This run uses the IHP SG13G2 PDK with a modified .lib file. The gates' delay, capacitance and power values were changed, so the results differ from those of the original IHP SG13G2. The other PDK files (.lef, .gds, wire RC) are unchanged.

File: src/rtl/alu_issue_queue_param.sv
// alu_issue_queue_param: DEPTH-entry age-ordered ALU reservation station.
// Entries wake up by snooping the CDB. The oldest entry with both operands valid issues
// through a valid/ready handshake, and the younger entries compact down behind it.
module alu_issue_queue_param #(
  parameter int unsigned DEPTH  = 4,
  parameter int unsigned DATA_W = 32,
  parameter int unsigned TAG_W  = 6,
  parameter int unsigned OPC_W  = 6,
  parameter int unsigned CNT_W  = $clog2(DEPTH + 1)
) (
  input  logic              clk,
  input  logic              rst,
  input  logic              flush,
  input  logic              disp_valid,
  output logic              disp_ready,
  input  logic [DATA_W-1:0] disp_op1_data,
  input  logic [TAG_W-1:0]  disp_op1_tag,
  input  logic              disp_op1_valid,
  input  logic [DATA_W-1:0] disp_op2_data,
  input  logic [TAG_W-1:0]  disp_op2_tag,
  input  logic              disp_op2_valid,
  input  logic [TAG_W-1:0]  disp_rd_tag,
  input  logic [OPC_W-1:0]  disp_opc,
  input  logic              cdb_valid,
  input  logic [TAG_W-1:0]  cdb_tag,
  input  logic [DATA_W-1:0] cdb_data,
  output logic              iss_valid,
  input  logic              iss_ready,
  output logic [DATA_W-1:0] iss_op1,
  output logic [DATA_W-1:0] iss_op2,
  output logic [TAG_W-1:0]  iss_rd_tag,
  output logic [OPC_W-1:0]  iss_opc,
  output logic [CNT_W-1:0]  count
);

  localparam int unsigned IDX_W = $clog2(DEPTH);

  // Registered entries; index 0 is the oldest, occupied entries are 0..r_count-1.
  logic              r_busy     [DEPTH];
  logic [DATA_W-1:0] r_op1_data [DEPTH];
  logic [TAG_W-1:0]  r_op1_tag  [DEPTH];
  logic              r_op1_vld  [DEPTH];
  logic [DATA_W-1:0] r_op2_data [DEPTH];
  logic [TAG_W-1:0]  r_op2_tag  [DEPTH];
  logic              r_op2_vld  [DEPTH];
  logic [TAG_W-1:0]  r_rd_tag   [DEPTH];
  logic [OPC_W-1:0]  r_opc      [DEPTH];
  logic [CNT_W-1:0]  r_count;

  // Stored entries after CDB wakeup; slot DEPTH is an always-empty filler for the shift.
  logic              w_src_busy     [DEPTH+1];
  logic [DATA_W-1:0] w_src_op1_data [DEPTH+1];
  logic [TAG_W-1:0]  w_src_op1_tag  [DEPTH+1];
  logic              w_src_op1_vld  [DEPTH+1];
  logic [DATA_W-1:0] w_src_op2_data [DEPTH+1];
  logic [TAG_W-1:0]  w_src_op2_tag  [DEPTH+1];
  logic              w_src_op2_vld  [DEPTH+1];
  logic [TAG_W-1:0]  w_src_rd_tag   [DEPTH+1];
  logic [OPC_W-1:0]  w_src_opc      [DEPTH+1];

  // Next-state entries.
  logic              w_busy_d     [DEPTH];
  logic [DATA_W-1:0] w_op1_data_d [DEPTH];
  logic [TAG_W-1:0]  w_op1_tag_d  [DEPTH];
  logic              w_op1_vld_d  [DEPTH];
  logic [DATA_W-1:0] w_op2_data_d [DEPTH];
  logic [TAG_W-1:0]  w_op2_tag_d  [DEPTH];
  logic              w_op2_vld_d  [DEPTH];
  logic [TAG_W-1:0]  w_rd_tag_d   [DEPTH];
  logic [OPC_W-1:0]  w_opc_d      [DEPTH];
  logic [CNT_W-1:0]  w_count_d;

  logic              w_sel_found;
  logic [IDX_W-1:0]  w_sel_idx;
  logic              w_iss_fire;
  logic              w_disp_fire;
  logic [CNT_W-1:0]  w_wr_idx;
  logic [DATA_W-1:0] w_new_op1_data;
  logic              w_new_op1_vld;
  logic [DATA_W-1:0] w_new_op2_data;
  logic              w_new_op2_vld;

  assign disp_ready  = (r_count != CNT_W'(DEPTH));
  assign count       = r_count;
  assign w_iss_fire  = w_sel_found & iss_ready;
  assign w_disp_fire = disp_valid & disp_ready;
  // An issue frees a slot below the tail, so the new entry lands one lower.
  assign w_wr_idx    = r_count - CNT_W'(w_iss_fire);
  assign w_count_d   = r_count + CNT_W'(w_disp_fire) - CNT_W'(w_iss_fire);

  // Age-priority select: lowest busy index with both operands valid.
  always_comb begin
    w_sel_found = 1'b0;
    w_sel_idx   = '0;
    for (int i = 0; i < int'(DEPTH); i++) begin
      if (!w_sel_found && r_busy[i] && r_op1_vld[i] && r_op2_vld[i]) begin
        w_sel_found = 1'b1;
        w_sel_idx   = IDX_W'(i);
      end
    end
  end

  // Issue outputs show the selected entry, zero when nothing is selected.
  always_comb begin
    iss_valid  = w_sel_found;
    iss_op1    = '0;
    iss_op2    = '0;
    iss_rd_tag = '0;
    iss_opc    = '0;
    if (w_sel_found) begin
      iss_op1    = r_op1_data[w_sel_idx];
      iss_op2    = r_op2_data[w_sel_idx];
      iss_rd_tag = r_rd_tag[w_sel_idx];
      iss_opc    = r_opc[w_sel_idx];
    end
  end

  // CDB wakeup of stored entries; an already-valid operand ignores the broadcast.
  always_comb begin
    for (int i = 0; i < int'(DEPTH); i++) begin
      w_src_busy[i]     = r_busy[i];
      w_src_op1_data[i] = r_op1_data[i];
      w_src_op1_tag[i]  = r_op1_tag[i];
      w_src_op1_vld[i]  = r_op1_vld[i];
      w_src_op2_data[i] = r_op2_data[i];
      w_src_op2_tag[i]  = r_op2_tag[i];
      w_src_op2_vld[i]  = r_op2_vld[i];
      w_src_rd_tag[i]   = r_rd_tag[i];
      w_src_opc[i]      = r_opc[i];
      if (r_busy[i] && !r_op1_vld[i] && cdb_valid && (r_op1_tag[i] == cdb_tag)) begin
        w_src_op1_data[i] = cdb_data;
        w_src_op1_vld[i]  = 1'b1;
      end
      if (r_busy[i] && !r_op2_vld[i] && cdb_valid && (r_op2_tag[i] == cdb_tag)) begin
        w_src_op2_data[i] = cdb_data;
        w_src_op2_vld[i]  = 1'b1;
      end
    end
    w_src_busy[DEPTH]     = 1'b0;
    w_src_op1_data[DEPTH] = '0;
    w_src_op1_tag[DEPTH]  = '0;
    w_src_op1_vld[DEPTH]  = 1'b0;
    w_src_op2_data[DEPTH] = '0;
    w_src_op2_tag[DEPTH]  = '0;
    w_src_op2_vld[DEPTH]  = 1'b0;
    w_src_rd_tag[DEPTH]   = '0;
    w_src_opc[DEPTH]      = '0;
  end

  // Dispatched operands snoop the same-cycle CDB.
  always_comb begin
    w_new_op1_data = disp_op1_data;
    w_new_op1_vld  = disp_op1_valid;
    w_new_op2_data = disp_op2_data;
    w_new_op2_vld  = disp_op2_valid;
    if (!disp_op1_valid && cdb_valid && (disp_op1_tag == cdb_tag)) begin
      w_new_op1_data = cdb_data;
      w_new_op1_vld  = 1'b1;
    end
    if (!disp_op2_valid && cdb_valid && (disp_op2_tag == cdb_tag)) begin
      w_new_op2_data = cdb_data;
      w_new_op2_vld  = 1'b1;
    end
  end

  // Next state: entries above an issued slot shift down by one, then dispatch writes the tail.
  always_comb begin
    for (int i = 0; i < int'(DEPTH); i++) begin
      if (w_iss_fire && (IDX_W'(i) >= w_sel_idx)) begin
        w_busy_d[i]     = w_src_busy[i+1];
        w_op1_data_d[i] = w_src_op1_data[i+1];
        w_op1_tag_d[i]  = w_src_op1_tag[i+1];
        w_op1_vld_d[i]  = w_src_op1_vld[i+1];
        w_op2_data_d[i] = w_src_op2_data[i+1];
        w_op2_tag_d[i]  = w_src_op2_tag[i+1];
        w_op2_vld_d[i]  = w_src_op2_vld[i+1];
        w_rd_tag_d[i]   = w_src_rd_tag[i+1];
        w_opc_d[i]      = w_src_opc[i+1];
      end else begin
        w_busy_d[i]     = w_src_busy[i];
        w_op1_data_d[i] = w_src_op1_data[i];
        w_op1_tag_d[i]  = w_src_op1_tag[i];
        w_op1_vld_d[i]  = w_src_op1_vld[i];
        w_op2_data_d[i] = w_src_op2_data[i];
        w_op2_tag_d[i]  = w_src_op2_tag[i];
        w_op2_vld_d[i]  = w_src_op2_vld[i];
        w_rd_tag_d[i]   = w_src_rd_tag[i];
        w_opc_d[i]      = w_src_opc[i];
      end
      if (w_disp_fire && (CNT_W'(i) == w_wr_idx)) begin
        w_busy_d[i]     = 1'b1;
        w_op1_data_d[i] = w_new_op1_data;
        w_op1_tag_d[i]  = disp_op1_tag;
        w_op1_vld_d[i]  = w_new_op1_vld;
        w_op2_data_d[i] = w_new_op2_data;
        w_op2_tag_d[i]  = disp_op2_tag;
        w_op2_vld_d[i]  = w_new_op2_vld;
        w_rd_tag_d[i]   = disp_rd_tag;
        w_opc_d[i]      = disp_opc;
      end
    end
  end

  // Occupancy state; rst and flush drop every entry and that cycle's dispatch/issue.
  always_ff @(posedge clk) begin
    if (rst || flush) begin
      for (int i = 0; i < int'(DEPTH); i++) begin
        r_busy[i] <= 1'b0;
      end
      r_count <= '0;
    end else begin
      for (int i = 0; i < int'(DEPTH); i++) begin
        r_busy[i] <= w_busy_d[i];
      end
      r_count <= w_count_d;
    end
  end

  // Entry payload; only meaningful while the matching busy bit is set.
  always_ff @(posedge clk) begin
    for (int i = 0; i < int'(DEPTH); i++) begin
      r_op1_data[i] <= w_op1_data_d[i];
      r_op1_tag[i]  <= w_op1_tag_d[i];
      r_op1_vld[i]  <= w_op1_vld_d[i];
      r_op2_data[i] <= w_op2_data_d[i];
      r_op2_tag[i]  <= w_op2_tag_d[i];
      r_op2_vld[i]  <= w_op2_vld_d[i];
      r_rd_tag[i]   <= w_rd_tag_d[i];
      r_opc[i]      <= w_opc_d[i];
    end
  end

endmodule

File: config.mk
export PLATFORM = ihp-sg13g2
export DESIGN_NAME = alu_issue_queue_param
export DESIGN_NICKNAME = d
export VERILOG_FILES = /design/src/rtl/alu_issue_queue_param.sv
export SDC_FILE = /design/constraint.sdc
export NUM_CORES = 1
export LEC_CHECK = 0
export ABC_AREA = 1
export BUFFER_PORTS_ARGS = -buffer_cell sg13g2_buf_4
export CORE_AREA = 20 20 284 392
export DETAILED_ROUTE_END_ITERATION = 12
export DIE_AREA = 0 0 304 412
export LIB_FILES = /design/modified/sg13g2_stdcell_typ_1p20V_25C.lib
export MAX_ROUTING_LAYER = Metal4
export PLACE_DENSITY_LB_ADDON = 0.15
export SKIP_LAST_GASP = 1
export SYNTH_ARGS = -nofsm -noshare
export SYNTH_HDL_FRONTEND = slang
export SYNTH_SLANG_ARGS = --single-unit
File: constraint.sdc
create_clock -name clk -period 3.4 [get_ports clk]
set_input_delay 0.51 -clock clk [delete_from_list [all_inputs] [get_ports clk]]
set_output_delay 0.51 -clock clk [all_outputs]
set_load 0.1 [all_outputs]
File: ihp-sg13g2_excerpts/config.mk
# Excerpt of ihp-sg13g2/config.mk
# The design's config.mk overrides what is set with ?=.
export DONT_USE_CELLS += \
sg13g2_lgcp_1 \
sg13g2_sighold \
sg13g2_slgcp_1 \
sg13g2_dfrbp_2
export MIN_ROUTING_LAYER    ?= Metal2
export MAX_ROUTING_LAYER    ?= Metal5
File: ihp-sg13g2_excerpts/tech.lef
# Excerpt of ihp-sg13g2/lef/sg13g2_tech.lef
LAYER Metal2
  TYPE ROUTING ;
  DIRECTION VERTICAL ;
  PITCH 0.48 ;
  WIDTH 0.20 ;
END Metal2
LAYER Metal3
  TYPE ROUTING ;
  DIRECTION HORIZONTAL ;
  PITCH 0.42 ;
  WIDTH 0.20 ;
END Metal3
LAYER Metal4
  TYPE ROUTING ;
  DIRECTION VERTICAL ;
  PITCH 0.48 ;
  WIDTH 0.20 ;
END Metal4
LAYER Metal5
  TYPE ROUTING ;
  DIRECTION HORIZONTAL ;
  PITCH 0.42 ;
  WIDTH 0.20 ;
END Metal5
# Excerpt of ihp-sg13g2/lef/sg13g2_stdcell.lef
SITE CoreSite
  CLASS CORE ;
  SIZE 0.48 BY 3.78 ;
END CoreSite
File: ihp-sg13g2_excerpts/setRC.tcl
# Excerpt of ihp-sg13g2/setRC.tcl
# kohm/um and pF/um, for estimates until the routed wires are extracted.
set_layer_rc -layer Metal2 -resistance 2.53519E-03 -capacitance 1.69121E-04
set_layer_rc -layer Metal3 -resistance 1.54329E-03 -capacitance 1.82832E-04
set_layer_rc -layer Metal4 -resistance 6.31424E-04 -capacitance 1.66454E-04
set_layer_rc -layer Metal5 -resistance 6.84051E-04 -capacitance 8.57431E-05
set_wire_rc -signal -resistance 2.07259E-03 -capacitance 1.73072E-04
set_wire_rc -clock -resistance 2.48603E-03 -capacitance 1.44812E-04
File: ihp-sg13g2_excerpts/modified/cells.lib
/* modified .lib: these are not the original PDK's values */
/* Excerpt of the modified library that the flow read. Cells: for some kinds of gate, the type with
   the most total area after synthesis (run 1). It also covers part of the worst setup path after
   layout (run 1). Some of that path's arcs have their delay table, with only the index points near
   the path's slews and loads. Further tables are examples, with their first few index points only.
   Everything else is left out. */
/* /design/modified/sg13g2_stdcell_typ_1p20V_25C.lib (modified) */
library (sg13g2_stdcell_typ_1p20V_25C) {
  delay_model : table_lookup;
  capacitive_load_unit (1,pf);
  leakage_power_unit : "1pW";
  time_unit : "1ns";
  voltage_unit : "1V";
  input_threshold_pct_fall : 50;
  input_threshold_pct_rise : 50;
  nom_voltage : 1.2;
  output_threshold_pct_fall : 50;
  output_threshold_pct_rise : 50;
  slew_lower_threshold_pct_fall : 20;
  slew_lower_threshold_pct_rise : 20;
  slew_upper_threshold_pct_fall : 80;
  slew_upper_threshold_pct_rise : 80;
  power_lut_template (POWER_7x7ds1) {
    variable_1 : input_transition_time;
    variable_2 : total_output_net_capacitance;
  }
  lu_table_template (TIMING_DELAY_7x7ds1) {
    variable_1 : input_net_transition;
    variable_2 : total_output_net_capacitance;
  }
  power_lut_template (passive_POWER_7x1ds1) {
    variable_1 : input_transition_time;
  }
  cell (sg13g2_a21oi_1) {
    area : 9.072;
    cell_leakage_power : 108.753;
    pin (Y) {
      direction : "output";
      function : "!((A1*A2)+B1)";
      timing () {
        related_pin : "A1";
        timing_sense : negative_unate;
        timing_type : combinational;
        cell_rise (TIMING_DELAY_7x7ds1) {
          index_1 ("0.0186, 0.0966");
          index_2 ("0.001, 0.0234, 0.039");
          values ( \
            "0.0333062, 0.126879, 0.190803", \
            "0.0515799, 0.149925, 0.214149" \
          );
        }
      }
      internal_power () {
        related_pin : "B1";
        rise_power (POWER_7x7ds1) {
          index_1 ("0.0186, 0.0966");
          index_2 ("0.001, 0.0234");
          values ( \
            "0.00132287, 0.00158681", \
            "0.0012878, 0.00144001" \
          );
        }
      }
    }
    pin (A1) {
      direction : "input";
      capacitance : 0.00367698;
    }
    pin (A2) {
      direction : "input";
      capacitance : 0.00372038;
    }
    pin (B1) {
      direction : "input";
      capacitance : 0.00351151;
    }
  }
  cell (sg13g2_and3_1) {
    area : 12.7008;
    cell_leakage_power : 143.729;
    pin (X) {
      direction : "output";
      function : "(A*B*C)";
      timing () {
        related_pin : "C";
        timing_sense : positive_unate;
        timing_type : combinational;
        cell_rise (TIMING_DELAY_7x7ds1) {
          index_1 ("0.0186, 0.0966, 0.174");
          index_2 ("0.001, 0.0234");
          values ( \
            "0.0638389, 0.110561", \
            "0.08184, 0.128967", \
            "0.094723, 0.142754" \
          );
        }
      }
    }
    pin (A) {
      direction : "input";
      capacitance : 0.00276393;
    }
    pin (B) {
      direction : "input";
      capacitance : 0.00274071;
    }
    pin (C) {
      direction : "input";
      capacitance : 0.0027495;
    }
  }
  cell (sg13g2_buf_1) {
    area : 7.2576;
    cell_leakage_power : 95.9758;
    pin (X) {
      direction : "output";
      function : "A";
    }
    pin (A) {
      direction : "input";
      capacitance : 0.00192388;
    }
  }
  cell (sg13g2_buf_4) {
    area : 14.5152;
    pin (X) {
      direction : "output";
      function : "A";
      timing () {
        related_pin : "A";
        timing_sense : positive_unate;
        timing_type : combinational;
        cell_rise (TIMING_DELAY_7x7ds1) {
          index_1 ("0.0186, 0.0966");
          index_2 ("0.001, 0.0936, 0.156");
          values ( \
            "0.0545643, 0.112783, 0.14668", \
            "0.0866727, 0.145803, 0.179523" \
          );
        }
      }
    }
    pin (A) {
      direction : "input";
      capacitance : 0.00314683;
    }
  }
  cell (sg13g2_dfrbpq_1) {
    area : 48.9888;
    cell_leakage_power : 832.141;
    pin (Q) {
      direction : "output";
      function : "IQ";
      timing () {
        related_pin : "CLK";
        timing_sense : non_unate;
        timing_type : rising_edge;
        cell_rise (TIMING_DELAY_7x7ds1) {
          index_1 ("0.0186, 0.0966, 0.174");
          index_2 ("0.001, 0.0234");
          values ( \
            "0.109418, 0.155089", \
            "0.135718, 0.181791", \
            "0.153686, 0.199675" \
          );
        }
      }
    }
    pin (CLK) {
      direction : "input";
      capacitance : 0.00221574;
      internal_power () {
        rise_power (passive_POWER_7x1ds1) {
          index_1 ("0.0186, 0.0966, 0.174");
          values ( \
            "0.00983165, 0.00948784, 0.00951134" \
          );
        }
      }
    }
    pin (D) {
      direction : "input";
      capacitance : 0.0011357;
    }
    pin (RESET_B) {
      direction : "input";
      capacitance : 0.00406933;
    }
    ff (IQ,IQN) {
      clear : "RESET_B'";
      clocked_on : "CLK";
      next_state : "D";
    }
  }
  cell (sg13g2_inv_1) {
    area : 5.4432;
    cell_leakage_power : 72.4537;
    pin (Y) {
      direction : "output";
      function : "!(A)";
      timing () {
        related_pin : "A";
        timing_sense : negative_unate;
        timing_type : combinational;
        cell_rise (TIMING_DELAY_7x7ds1) {
          index_1 ("0.0186, 0.0966, 0.174, 0.3294");
          index_2 ("0.001, 0.0234, 0.039, 0.0648");
          values ( \
            "0.0154235, 0.0636727, 0.0961028, 0.149636", \
            "0.0298751, 0.0955342, 0.129256, 0.182963", \
            "0.0370945, 0.120773, 0.158428, 0.214465", \
            "0.0460875, 0.159815, 0.207311, 0.272476" \
          );
        }
      }
    }
    pin (A) {
      direction : "input";
      capacitance : 0.00309685;
    }
  }
  cell (sg13g2_nand2_1) {
    area : 7.2576;
    cell_leakage_power : 116.994;
    pin (Y) {
      direction : "output";
      function : "!(A*B)";
      timing () {
        related_pin : "B";
        timing_sense : negative_unate;
        timing_type : combinational;
        cell_fall (TIMING_DELAY_7x7ds1) {
          index_1 ("0.0186, 0.0966");
          index_2 ("0.001, 0.0234, 0.039");
          values ( \
            "0.0382164, 0.139711, 0.209126", \
            "0.0650669, 0.179915, 0.250186" \
          );
        }
      }
    }
    pin (A) {
      direction : "input";
      capacitance : 0.00346312;
    }
    pin (B) {
      direction : "input";
      capacitance : 0.00357374;
    }
  }
  cell (sg13g2_nor2_1) {
    area : 7.2576;
    cell_leakage_power : 145.116;
    pin (Y) {
      direction : "output";
      function : "!(A+B)";
      internal_power () {
        related_pin : "B";
        rise_power (POWER_7x7ds1) {
          index_1 ("0.0186, 0.0966, 0.174");
          index_2 ("0.001, 0.0234, 0.039");
          values ( \
            "0.0019538, 0.00231924, 0.00232143", \
            "0.00188083, 0.00209769, 0.00212875", \
            "0.00201561, 0.00207834, 0.00209499" \
          );
        }
      }
    }
    pin (A) {
      direction : "input";
      capacitance : 0.00319271;
    }
    pin (B) {
      direction : "input";
      capacitance : 0.00306501;
    }
  }
  cell (sg13g2_nor2_2) {
    area : 10.8864;
    pin (Y) {
      direction : "output";
      function : "!(A+B)";
      timing () {
        related_pin : "A";
        timing_sense : negative_unate;
        timing_type : combinational;
        cell_fall (TIMING_DELAY_7x7ds1) {
          index_1 ("0.0186, 0.0966");
          index_2 ("0.001, 0.0234");
          values ( \
            "0.0212803, 0.0457352", \
            "0.0440009, 0.0827694" \
          );
        }
      }
    }
    pin (A) {
      direction : "input";
      capacitance : 0.00609349;
    }
    pin (B) {
      direction : "input";
      capacitance : 0.00588454;
    }
  }
  cell (sg13g2_o21ai_1) {
    area : 9.072;
    cell_leakage_power : 165.898;
    pin (Y) {
      direction : "output";
      function : "!((A1+A2)*B1)";
      timing () {
        related_pin : "A1";
        timing_sense : negative_unate;
        timing_type : combinational;
        cell_rise (TIMING_DELAY_7x7ds1) {
          index_1 ("0.0186, 0.0966, 0.174");
          index_2 ("0.001, 0.0234, 0.039");
          values ( \
            "0.0661731, 0.221391, 0.327674", \
            "0.0943948, 0.253472, 0.360035", \
            "0.112745, 0.280927, 0.387881" \
          );
        }
      }
    }
    pin (A1) {
      direction : "input";
      capacitance : 0.00289953;
    }
    pin (A2) {
      direction : "input";
      capacitance : 0.00287292;
    }
    pin (B1) {
      direction : "input";
      capacitance : 0.00276028;
    }
  }
  cell (sg13g2_tiehi) {
    area : 7.2576;
    cell_leakage_power : 96.3897;
    pin (L_HI) {
      direction : "output";
      function : "1";
    }
  }
  cell (sg13g2_xor2_1) {
    area : 14.5152;
    cell_leakage_power : 157.094;
    pin (X) {
      direction : "output";
      function : "(A^B)";
      timing () {
        related_pin : "A";
        timing_sense : non_unate;
        timing_type : combinational;
        cell_rise (TIMING_DELAY_7x7ds1) {
          index_1 ("0.0186, 0.0966");
          index_2 ("0.001, 0.0234, 0.039");
          values ( \
            "0.0340612, 0.110587, 0.162999", \
            "0.050657, 0.129785, 0.182368" \
          );
        }
      }
    }
    pin (A) {
      direction : "input";
      capacitance : 0.00465367;
    }
    pin (B) {
      direction : "input";
      capacitance : 0.00415984;
    }
  }
}
(results with the modified .lib)
# Cells and area after synthesis (run 1), for the excerpt's cell types

Cells by type:

| cell type        | number | total area (µm²) |
|---|---|---|
| dfrbpq_1         | 367    | 17978.9 |
| a21oi_1          | 1148   | 10414.7 |
| nor2_1           | 614    | 4456.2 |
| inv_1            | 478    | 2601.8 |
| and3_1           | 177    | 2248.0 |
| nand2_1          | 195    | 1415.2 |
| buf_1            | 177    | 1284.6 |
| buf_4            | 56     | 812.9 |
| o21ai_1          | 74     | 671.3 |
| xor2_1           | 37     | 537.1 |
| nor2_2           | 4      | 43.5 |
| tiehi            | 1      | 7.3 |
| other types (14) | 551    | 5657.0 |
| all cells        | 3879   | 48128.5 |

# Worst setup path after layout (run 1), arc by arc

Extracted parasitics: loads include the wires, and delays are computed at the effective capacitance, not at the whole load.

Path type: register -> output
Clock arrival at the launching flip-flop: 0.1993 ns

Arcs:

| cell type | timing arc | edges        | input wire delay (ns) | input transition (ns) | fanout | load (pF) | cell delay (ns) | arrival at the output (ns) |
|---|---|---|---|---|---|---|---|---|
| dfrbpq_1  | CLK to Q   | rise to rise | 0.0000                | 0.0171                | 3      | 0.0164    | 0.1401          | 0.3394 |
| and3_1    | C to X     | rise to rise | 0.0002                | 0.0521                | 2      | 0.0112    | 0.0928          | 0.4324 |
| nor2_2    | A to Y     | rise to fall | 0.0001                | 0.0382                | 3      | 0.0161    | 0.0458          | 0.4783 |
| inv_1     | A to Y     | fall to rise | 0.0001                | 0.0341                | 8      | 0.0584    | 0.1417          | 0.6201 |
| buf_1     | A to X     | rise to rise | 0.0026                | 0.1797                | 8      | 0.0746    | 0.2402          | 0.8629 |
| nor2_1    | B to Y     | rise to fall | 0.0044                | 0.2361                | 5      | 0.0274    | 0.1682          | 1.0354 |
| inv_1     | A to Y     | fall to rise | 0.0002                | 0.1191                | 7      | 0.0374    | 0.1341          | 1.1697 |
| buf_1     | A to X     | rise to rise | 0.0003                | 0.1235                | 8      | 0.0536    | 0.1846          | 1.3545 |
| buf_1     | A to X     | rise to rise | 0.0024                | 0.1717                | 8      | 0.0381    | 0.1622          | 1.5192 |
| buf_1     | A to X     | rise to rise | 0.0007                | 0.1240                | 8      | 0.0454    | 0.1674          | 1.6873 |
| buf_1     | A to X     | rise to rise | 0.0008                | 0.1461                | 6      | 0.0264    | 0.1320          | 1.8201 |
| nand2_1   | B to Y     | rise to fall | 0.0001                | 0.0880                | 1      | 0.0056    | 0.0852          | 1.9054 |
| a21oi_1   | A1 to Y    | fall to rise | 0.0000                | 0.0533                | 1      | 0.0045    | 0.0564          | 1.9619 |
| buf_4     | A to X     | rise to rise | 0.0000                | 0.0571                | 1      | 0.1032    | 0.1333          | 2.0952 |

Arrival time: 2.0968 ns
Required time: 2.8900 ns
Setup slack: 0.7932 ns

(results with the modified .lib)
==> qor.csv, run 1 <==
metric,value,unit
yosys.area.top_type_share,0.374,
clk_root_buffer_cell,buf_16,
cts_buffers,55,
hold_violations,0,
p_sw_frac,0.266,
pwr-share-seq,0.529,
clk_latency,0.21,ns
cts_max_path_buffers,3,
pin_count,215,
antenna_left,0,
postRouteWirelength,129000,um
drv_fanout,0,
cts_tree,done,
cp_cell_sequence,"and3_1, nor2_2, inv_1, buf_1, nor2_1, inv_1, buf_1, buf_1, buf_1, buf_1, nand2_1, a21oi_1, buf_4",
setup_ws,0.793,ns
vias,28010,
end_kind,output pin,
clkPwrFrac,0.263,
drtIter0Drc,2043,
yosys.area_share.simple,0.243,
syn2layout_area_growth,17.3,%
cap_violations,0,
syn_area,0.0481,sq mm
initial_core_util,0.498,
fin_cells,4637,
rsz0062_at_grt,no,
drv_slew,0,
cts_hold_buf,0,
ir_drop,4840,uV
synthCells,3879,
hp-class,register to register,
cts_setup_buffers,0,
grt_pass1_wl,191000,um
h-tree-depth,3,
taps,0,
routedWlPerCell,27.8,um
status,"complete, no violations",
required,2.89,ns
setup_tns,0,ns
synthDistinctLibCells,26,
crit_path_top_delay_cell,buf_1,
crit_top_cell,buf_1,
grt-ovfl-total,0,
syn_avg_cell_area,12.4,sq um
dp_hpwl,106000,um
finalNetCount,4770,
fmax,384,MHz
worstPathArrival,2.10,ns
routabilityCongestion,0.673,
p_sw,3.66,mW
worst_pin_slew,0.850,ns
antenna_found_initial,0,
drc_errors,0,
finalClockSkew,0.00611,ns
slowest_delay,0.24,ns
dp.cells,4579,
critPathLaunchType,register,
synthMuxAreaShare,0,
die_area,0.125,sq mm
rows,97,
p_leak,4210,nW
place.port_buffers,214,
grt_use_total,0.181,
p_comb_frac,0.208,
core_area,0.0966,sq mm
vias_per_cell,6.04,
path_max_fanout,8,
totalPowerFinal,13.8,mW
diodes,0,
yosysTopAreaCell,dfrbpq_1,
die_h,412,um
die_w,304,um
yosys-top-cells-area,"dfrbpq_1 (37%), a21oi_1 (22%), nor2_1 (9.3%), inv_1 (5.4%), and3_1 (4.7%)",
relSlewSlack,0.661,
dr.pass1.iters,5,
grt_max_degree,9,
cts.sinks,367,
crit_type,register to output pin,
ys_ff_latch,367,
fin_crit,2.61,ns
ys_seq_area_frac,0.374,
synth_compound_area_frac,0.238,
period_share,0.767,
cts_resized,0,
p_int,10.1,mW
setup_viol,0,
drive_above_1_share,0.0716,
synth_xor_area_frac,0.0178,
clk_pin_slew,0.02,ns
powerDensity,244,mW/mm^2
grt_pass1_vias,26127,
place_ws,0.957,ns
synth_comb_area_leader,simple AND/OR/NAND/NOR gates,
yosys_warnings,1,
[area by class of cell]
| class | instances | area (sq um) |
|---|---|---|
| Fill cell | 5707 | 40200 |
| Inverter | 481 | 2620 |
| Timing Repair Buffer | 690 | 6580 |
| Clock buffer | 58 | 2590 |
| Tie cell | 367 | 2660 |
| Multi-Input combinational cell | 2674 | 24000 |
| Sequential cell | 367 | 18000 |
[critical path, delay by kind of cell, from the launching register on]
family	cells	cell delay, ns
AOI/OAI and AO/OA	1	0.06
buffers and inverters	8	1.28
and+or+nand+nor	4	0.40
DFF	1	0.14
[cell usage in the layout (no fill, tap or decap), types with 21 or more instances in the layout]
| master | Yosys | routed |
|---|---|---|
| dfrbpq_1 | 367 | 367 |
| buf_16 | 0 | 57 |
| nand2_1 | 195 | 195 |
| inv_1 | 478 | 478 |
| tiehi | 1 | 367 |
| buf_4 | 56 | 214 |
| a21oi_2 | 21 | 21 |
| nor2_1 | 614 | 614 |
| and2_1 | 137 | 137 |
| xnor2_1 | 22 | 22 |
| a21oi_1 | 1148 | 1148 |
| buf_1 | 177 | 467 |
| and3_2 | 22 | 22 |
| and3_1 | 177 | 177 |
| xor2_1 | 37 | 37 |
| nor3_1 | 197 | 197 |
| o21ai_1 | 74 | 74 |
[registers in the layout, summed over array words and instances, names as in the netlist]
register	cells
count	3
r_op1_vld	4
r_rd_tag	24
r_busy	4
r_op2_vld	4
r_op1_tag	24
r_op2_tag	24
r_opc	24
r_op1_data	128
r_op2_data	128
[synthesized netlist by cell type, drive strengths merged]
cell	number
a22oi	7
tiehi	1
o21ai	74
buf	356
and3	199
xor2	37
a21oi	1169
xnor2	22
nor4	10
nand2	196
and4	5
inv	481
nand2b	1
nor2b	2
nor2	618
and2	137
nor3	197
dfrbpq	367
[worst paths after layout]
path / from / end / slack, ns / depth (start not counted)
worst max-delay path: r_op2_vld[0] / iss_op2[10] / 0.79 / 13
worst min-delay path: r_rd_tag[3][3] / r_rd_tag[3][3] / 0.22 / 2
worst min register to register: r_rd_tag[3][3] / r_rd_tag[3][3] / 0.22 / 2
worst max register to register: r_op2_vld[2] / r_op2_data[3][8] / 1.19 / 13
[per-stage QoR]
stage	utilization	cell area [sq um]	hold slack, ns
6_report	0.584	56500	0.216
5_1_grt	0.584	56500	0.228
4_1_cts	0.584	56500	0.217
3_5_place_dp	0.557	53900	0.213
3_3_place_gp	0.557	53900	0.207
2_1_floorplan	-	50800	0.201
[kinds of logic after synthesis]
group	count (synthesis)
other cells	1
simple gates	1365
buf+inv	837
compound gates	1250
xor+xnor	59
flops	367
[metal layers]
| metal | wire (um) | GRT usage |
|---|---|---|
| Metal2 | 66500 | 0.342 |
| Metal3 | 53100 | 0.192 |
| Metal4 | 9270 | 0.00533 |
| Metal5 | 0 | - |
[power groups by stage]
stage,logic [mW],clock network [mW],registers (mW)
finish,2.87,3.63,7.29
global route,3.22,3.80,7.37
CTS,2.83,3.64,7.29
detailed placement,2.81,0,7.31
global placement,2.78,0,7.31
floorplan,2.10,0,7.13
Power figures use the tool's default switching activity.
==> run 2, diff against run 1 <==
==> constraint.sdc (replaced) <==
create_clock -name clk -period 2.26 [get_ports clk]
set_input_delay 0.339 -clock clk [delete_from_list [all_inputs] [get_ports clk]]
set_output_delay 0.339 -clock clk [all_outputs]
set_load 0.1 [all_outputs]
(results with the modified .lib)
==> run 2 against run 1 <==
Against the previous run:
- total power increased by 51%
- die area stayed put
- critical path type unchanged
- critical path depth fell by 2
- cell count is 1.3% higher
- critical endpoint is now iss_op1[30]
- clock power grew 50%
- highest routed layer unchanged
- count of clock-buffer cells in the layout stayed put
- worst hold slack improved by 0.0028 ns
- first-iteration DRC count down 5.0%
- largest power group unchanged
- cell area grew 0.87%
- via count is 1.6% higher
- utilization up 0.51 points
==> qor.csv, run 2 (synthesis results as in run 1) <==
metric,value,unit,change
end_kind,output pin,,unchanged
grt_pass1_wl,196000,um,"was 191,000 um"
vias,28467,,was 28.0k
dp_hpwl,108000,um,"was 106,000 um"
cts_buffers,55,,unchanged
slowest_delay,0.21,ns,was 0.24 ns
fin_cells,4698,,"was 4,637"
final_cell_mix,"a21oi_1 (1,147), nor2_1 (614), buf_1 (505)",,"was a21oi_1 (1,148), nor2_1 (614), inv_1 (478)"
dr.pass1.iters,5,,unchanged
status,"complete, no violations",,unchanged
final_area,0.0569,sq mm,was 0.0565 sq mm
post_dp_cell_area,0.0543,sq mm,was 0.0539 sq mm
ir_drop,14900,uV,was 4840 uV
postRouteWirelength,132000,um,"was 129,000 um"
cp_cell_sequence,"and3_1, nor2_2, inv_1, nor2_1, inv_1, buf_1, buf_1, a21oi_1, o21ai_1, a21oi_1, buf_4",,"was and3_1, nor2_2, inv_1, buf_1, nor2_1, inv_1, buf_1, buf_1, buf_1, buf_1, nand2_1, a21oi_1, buf_4"
grt_max_degree,9,,unchanged
dp.cells,4640,,"was 4,579"
drv_fanout,0,,unchanged
drc_errors,0,,unchanged
worstReg2RegStart,r_busy[3],,was r_op2_vld[2]
clk_latency,0.20,ns,was 0.21 ns
relSlewSlack,0.765,,was 0.661
path_buf_inv,5,,was 8
reg_top3,"r_op1_data x128, r_op2_data x128",,unchanged
rows,97,,unchanged
antenna_left,0,,unchanged
finalClockSkew,0.00475,ns,was 0.00611 ns
grt_pass1_vias,26476,,was 26.1k
reg2reg_slack,0.38,ns,was 1.19 ns
cts.sinks,367,,unchanged
totalPowerFinal,20.8,mW,was 13.8 mW
drive_above_1_share,0.0758,,was 0.0716
cts_setup_buffers,0,,unchanged
clk_pin_slew,0.02,ns,about the same
h-tree-depth,3,,unchanged
cap_violations,0,,unchanged
diodes,0,,unchanged
drv_slew,0,,unchanged
cts_tree,done,,unchanged
initial_core_util,0.498,,unchanged
powerDensity,365,mW/mm^2,was 244 mW/mm^2
crit_type,register to output pin,,unchanged
period_share,0.912,,
layout_commonest_cell,a21oi_1,,unchanged
hold_ws,0.219,ns,was 0.216 ns
die_h,412,um,unchanged
critPathLaunchType,register,,unchanged
cts_resized,0,,unchanged
taps,0,,unchanged
routedWlPerCell,28.1,um,was 27.8 um
hold_violations,0,,unchanged
vias_per_cell,6.06,,was 6.04
setup_tns,0,ns,unchanged
required,1.92,ns,was 2.89 ns
core_area,0.0966,sq mm,unchanged
syn2layout_area_growth,18.3,%,was 17.3%
worstPathArrival,1.72,ns,was 2.10 ns
worstHoldStart,r_rd_tag[3][0],,was r_rd_tag[3][3]
antenna_found_initial,0,,unchanged
crit_family,buffers and inverters,,unchanged
crit_path_top_delay_cell,nor2_1,,was buf_1
grt_use_total,0.186,,was 0.181
clk_root_buffer_cell,buf_16,,unchanged
cp-startpoint,r_op1_vld[1],,was r_op2_vld[0]
place.port_buffers,214,,unchanged
hp-class,register to register,,unchanged
fin_crit,2.06,ns,
grt-ovfl-total,0,,unchanged
routabilityCongestion,0.673,,about the same
rsz0062_at_grt,no,,unchanged
p_leak,4120,nW,was 4210 nW
fmax,485,MHz,
finalNetCount,4831,,"was 4,770"
die_area,0.125,sq mm,unchanged
cts_hold_buf,0,,unchanged
setup_viol,0,,unchanged
path_max_fanout,8,,unchanged
die_w,304,um,unchanged
pin_count,215,,unchanged
drtIter0Drc,1940,,"was 2,043"
cts_max_path_buffers,3,,unchanged
worst_pin_slew,0.590,ns,was 0.850 ns
-- run 2: cell types whose count changed in the layout (fill, tap and decap cells not counted) --
cell / before / now
a21oi_1: 1148 / 1147
a21oi_2: 21 / 22
buf_2: 10 / 33
buf_1: 467 / 505
-- run 2: power by group --
part / internal [mW] / switching (mW)
Sequential: 10.2 / 0.801
Combinational: 1.43 / 2.94
Clock: 3.61 / 1.82
-- run 2: worst reg2reg max path, stage delays in order, from the launching register on --
cell and delay (ns):
dfrbpq_1 0.17, and3_2 0.11, nor2_2 0.04, a21oi_2 0.12, xnor2_1 0.11, nand2b_1 0.13
nor2_1 0.11, nor2_1 0.47, buf_2 0.21, buf_1 0.22, a21oi_1 0.09, inv_1 0.03
-- run 2: final cells by class --
type	count	area [sq um]
Clock buffer	58	2590
Fill cell	5810	39700
Inverter	481	2620
Multi-Input combinational cell	2674	24000
Sequential cell	367	18000
Tie cell	367	2660
Timing Repair Buffer	751	7060
-- run 2: worst paths after layout --
kind                      endpoint  cells past startpoint
setup / recovery       iss_op1[30]                     11
hold / removal      r_rd_tag[3][0]                      2
setup reg to reg  r_op1_data[3][8]                     11
hold reg to reg     r_rd_tag[3][0]                      2
-- run 2: layer usage --
metal   share of wire  routed length, um  track usage
Metal4          0.079              10500      0.00661
Metal5              0                  0            -
Metal3           0.41              53900        0.193
Metal2           0.51              67600        0.355
-- run 2: per-stage QoR --
step | worst slack (ns) | util
floorplan | 0.543 | -
global placement | 0.310 | 0.562
detailed placement | 0.254 | 0.562
CTS | 0.0820 | 0.589
global route | 0.0137 | 0.589
finish | 0.199 | 0.589
==> run 3, diff against run 2 <==
==> constraint.sdc (replaced) <==
create_clock -name clk -period 2.26 [get_ports clk]
set_input_delay 0.452 -clock clk [delete_from_list [all_inputs] [get_ports clk]]
set_output_delay 0.452 -clock clk [all_outputs]
set_load 0.1 [all_outputs]
(results with the modified .lib)
==> run 3 against run 2 <==
Against the previous run:
- count of clock-buffer cells in the layout stayed put
- setup slack got worse by 0.011 ns
- critical path depth increased by 1
- die area stayed put
- maximum frequency down 0.52%
- utilization about the same
- first-iteration DRC count increased by 8.5%
- total power up 0.11%
- global-route usage grew 0.10 points
- register-to-register slack improved by 0.09 ns
- sequential share of layout area hardly changed
- worst hold slack worse by 0.0013 ns
- critical endpoint is now iss_op2[10]
- largest power group unchanged
==> qor.csv, run 3 (synthesis results as in run 1) <==
metric,value,unit,change
grt_pass1_wl,197000,um,"was 196,000 um"
hp-class,register to register,,unchanged
drv_slew,0,,unchanged
dp.cells,4641,,"was 4,640"
reg_top3,"r_op1_data x128, r_op2_data x128",,unchanged
totalPowerFinal,20.8,mW,about the same
vias,28397,,was 28.5k
routabilityCongestion,0.674,,was 0.673
drc_errors,0,,unchanged
reg2regPathDepth,13,,was 11
worstHoldStart,r_rd_tag[3][3],,was r_rd_tag[3][0]
core_area,0.0966,sq mm,unchanged
p_leak,4170,nW,was 4120 nW
clk_latency,0.21,ns,was 0.20 ns
grt_max_degree,9,,unchanged
crit_path_top_delay_cell,inv_1,,was nor2_1
syn2layout_area_growth,18.4,%,was 18.3%
cp-startpoint,r_op1_vld[1],,unchanged
drv_fanout,0,,unchanged
p_sw,5.58,mW,was 5.55 mW
cts_buffers,55,,unchanged
pwr-share-seq,0.527,,was 0.529
required,1.81,ns,was 1.92 ns
powerDensity,365,mW/mm^2,about the same
grt_use_total,0.187,,was 0.186
rows,97,,unchanged
routedWlPerCell,28.2,um,was 28.1 um
fmax,483,MHz,was 485 MHz
die_area,0.125,sq mm,unchanged
p_comb_frac,0.211,,was 0.210
setup_tns,0,ns,unchanged
grt_pass1_vias,26658,,was 26.5k
place.port_buffers,214,,unchanged
diodes,0,,unchanged
finalClockSkew,0.0121,ns,was 0.00475 ns
worstReg2RegStart,r_busy[3],,unchanged
cts_setup_buffers,0,,unchanged
pin_count,215,,unchanged
grt-ovfl-total,0,,unchanged
fin_crit,2.07,ns,was 2.06 ns
die_w,304,um,unchanged
cts_max_path_buffers,3,,unchanged
path_max_fanout,8,,unchanged
cp.depth,12,,was 11
reg2reg_slack,0.47,ns,was 0.38 ns
path_buf_inv,6,,was 5
crit_type,register to output pin,,unchanged
worst_pin_slew,0.504,ns,was 0.590 ns
cap_violations,0,,unchanged
fin_cells,4699,,"was 4,698"
layout_commonest_cell,a21oi_1,,unchanged
hold_ws,0.218,ns,was 0.219 ns
clkPwrFrac,0.262,,was 0.261
antenna_found_initial,0,,unchanged
finalNetCount,4832,,"was 4,831"
n_fill_cell,5667,,"was 5,810"
relSlewSlack,0.799,,was 0.765
dr.pass1.iters,5,,unchanged
hold_violations,0,,unchanged
rsz0062_at_grt,no,,unchanged
setup_viol,0,,unchanged
taps,0,,unchanged
cts.sinks,367,,unchanged
dp_hpwl,110000,um,"was 108,000 um"
postRouteWirelength,133000,um,"was 132,000 um"
final_cell_mix,"a21oi_1 (1,147), nor2_1 (613), buf_1 (489)",,"was a21oi_1 (1,147), nor2_1 (614), buf_1 (505)"
end_kind,output pin,,unchanged
fin_util,0.590,,was 0.589
cts_tree,done,,unchanged
initial_core_util,0.498,,unchanged
vias_per_cell,6.04,,was 6.06
clk_pin_slew,0.02,ns,about the same
antenna_left,0,,unchanged
status,"complete, no violations",,unchanged
die_h,412,um,unchanged
ir_drop,9430,uV,"was 14,900 uV"
h-tree-depth,3,,unchanged
drive_above_1_share,0.0796,,was 0.0758
reg2reg_to,r_op2_data[0][7],,was r_op1_data[3][8]
critPathLaunchType,register,,unchanged
slowest_delay,0.17,ns,was 0.21 ns
p_int,15.2,mW,about the same
period_share,0.917,,was 0.912
clk_root_buffer_cell,buf_16,,unchanged
crit_end,iss_op2[10],,was iss_op1[30]
worstPathArrival,1.62,ns,was 1.72 ns
p_sw_frac,0.268,,was 0.267
drtIter0Drc,2105,,"was 1,940"
cp_cell_sequence,"and3_1, nor2_2, inv_1, nor2_2, inv_1, buf_2, buf_1, buf_1, a21oi_1, o21ai_1, a21oi_1, buf_4",,"was and3_1, nor2_2, inv_1, nor2_1, inv_1, buf_1, buf_1, a21oi_1, o21ai_1, a21oi_1, buf_4"
crit_family,buffers and inverters,,unchanged
==> run 3: per-layer routing <==
metal   vias up  wire length (um)  part of all wire  GRT usage
Metal1    14268                 -                 -          -
Metal2    12823             67700              0.51      0.350
Metal3     1306             54500              0.41      0.198
Metal4        0             10300             0.078    0.00930
Metal5        -                 0                 0          -
==> run 3: timing repair <==
| action | CTS | global route |
|---|---|---|
| hold buffers | 0 | 0 |
| gates resized for setup | 0 | 2 |
| setup endpoints to repair | 0 | 39 |
==> run 3: cell type report <==
| type | count | area (sq um) | area share |
|---|---|---|---|
| Sequential cell | 367 | 18000 | 0.316 |
| Timing Repair Buffer | 752 | 7100 | 0.125 |
| Tie cell | 367 | 2660 | 0.0467 |
| Inverter | 481 | 2620 | 0.0460 |
| Multi-Input combinational cell | 2674 | 24000 | 0.422 |
| Clock buffer | 58 | 2590 | 0.0455 |
==> run 3: worst min path at each step <==
stage | endpoint | slack [ns] | depth (start not counted)
finish | r_rd_tag[3][3] | 0.22 | 2
global route | r_opc[3][2] | 0.23 | 2
CTS | r_rd_tag[3][3] | 0.22 | 2
global placement | r_opc[3][2] | 0.21 | 2
detailed placement | r_rd_tag[3][3] | 0.21 | 2
floorplan | r_opc[3][2] | 0.20 | 2
==> run 3: per-stage QoR <==
stage                     setup WS (ns)  area [sq um]
after floorplan                   0.523         50800
after global placement            0.311         54400
after detailed placement          0.251         54400
after CTS                        0.0362         57000
after global routing             0.0284         57000
final                             0.188         57000
==> run 3: power by group through the flow <==
stage / registers, mW / logic, mW / clock network (mW)
after floorplan: 10.7 / 3.16 / 0
after global placement: 11.0 / 4.24 / 0
after detailed placement: 11.0 / 4.31 / 0
after CTS: 11.0 / 4.34 / 5.45
after global routing: 11.1 / 4.97 / 5.69
final: 11.0 / 4.39 / 5.46
==> run 3: worst register-to-register path: cells and delay by family (launching register included) <==
kind	cells	stage delay [ns]
AO/OA/AOI/OAI	3	0.19
flip-flops	1	0.17
AND/OR/NAND/NOR	5	0.63
buffers and inverters	4	0.61
XOR/XNOR	1	0.11
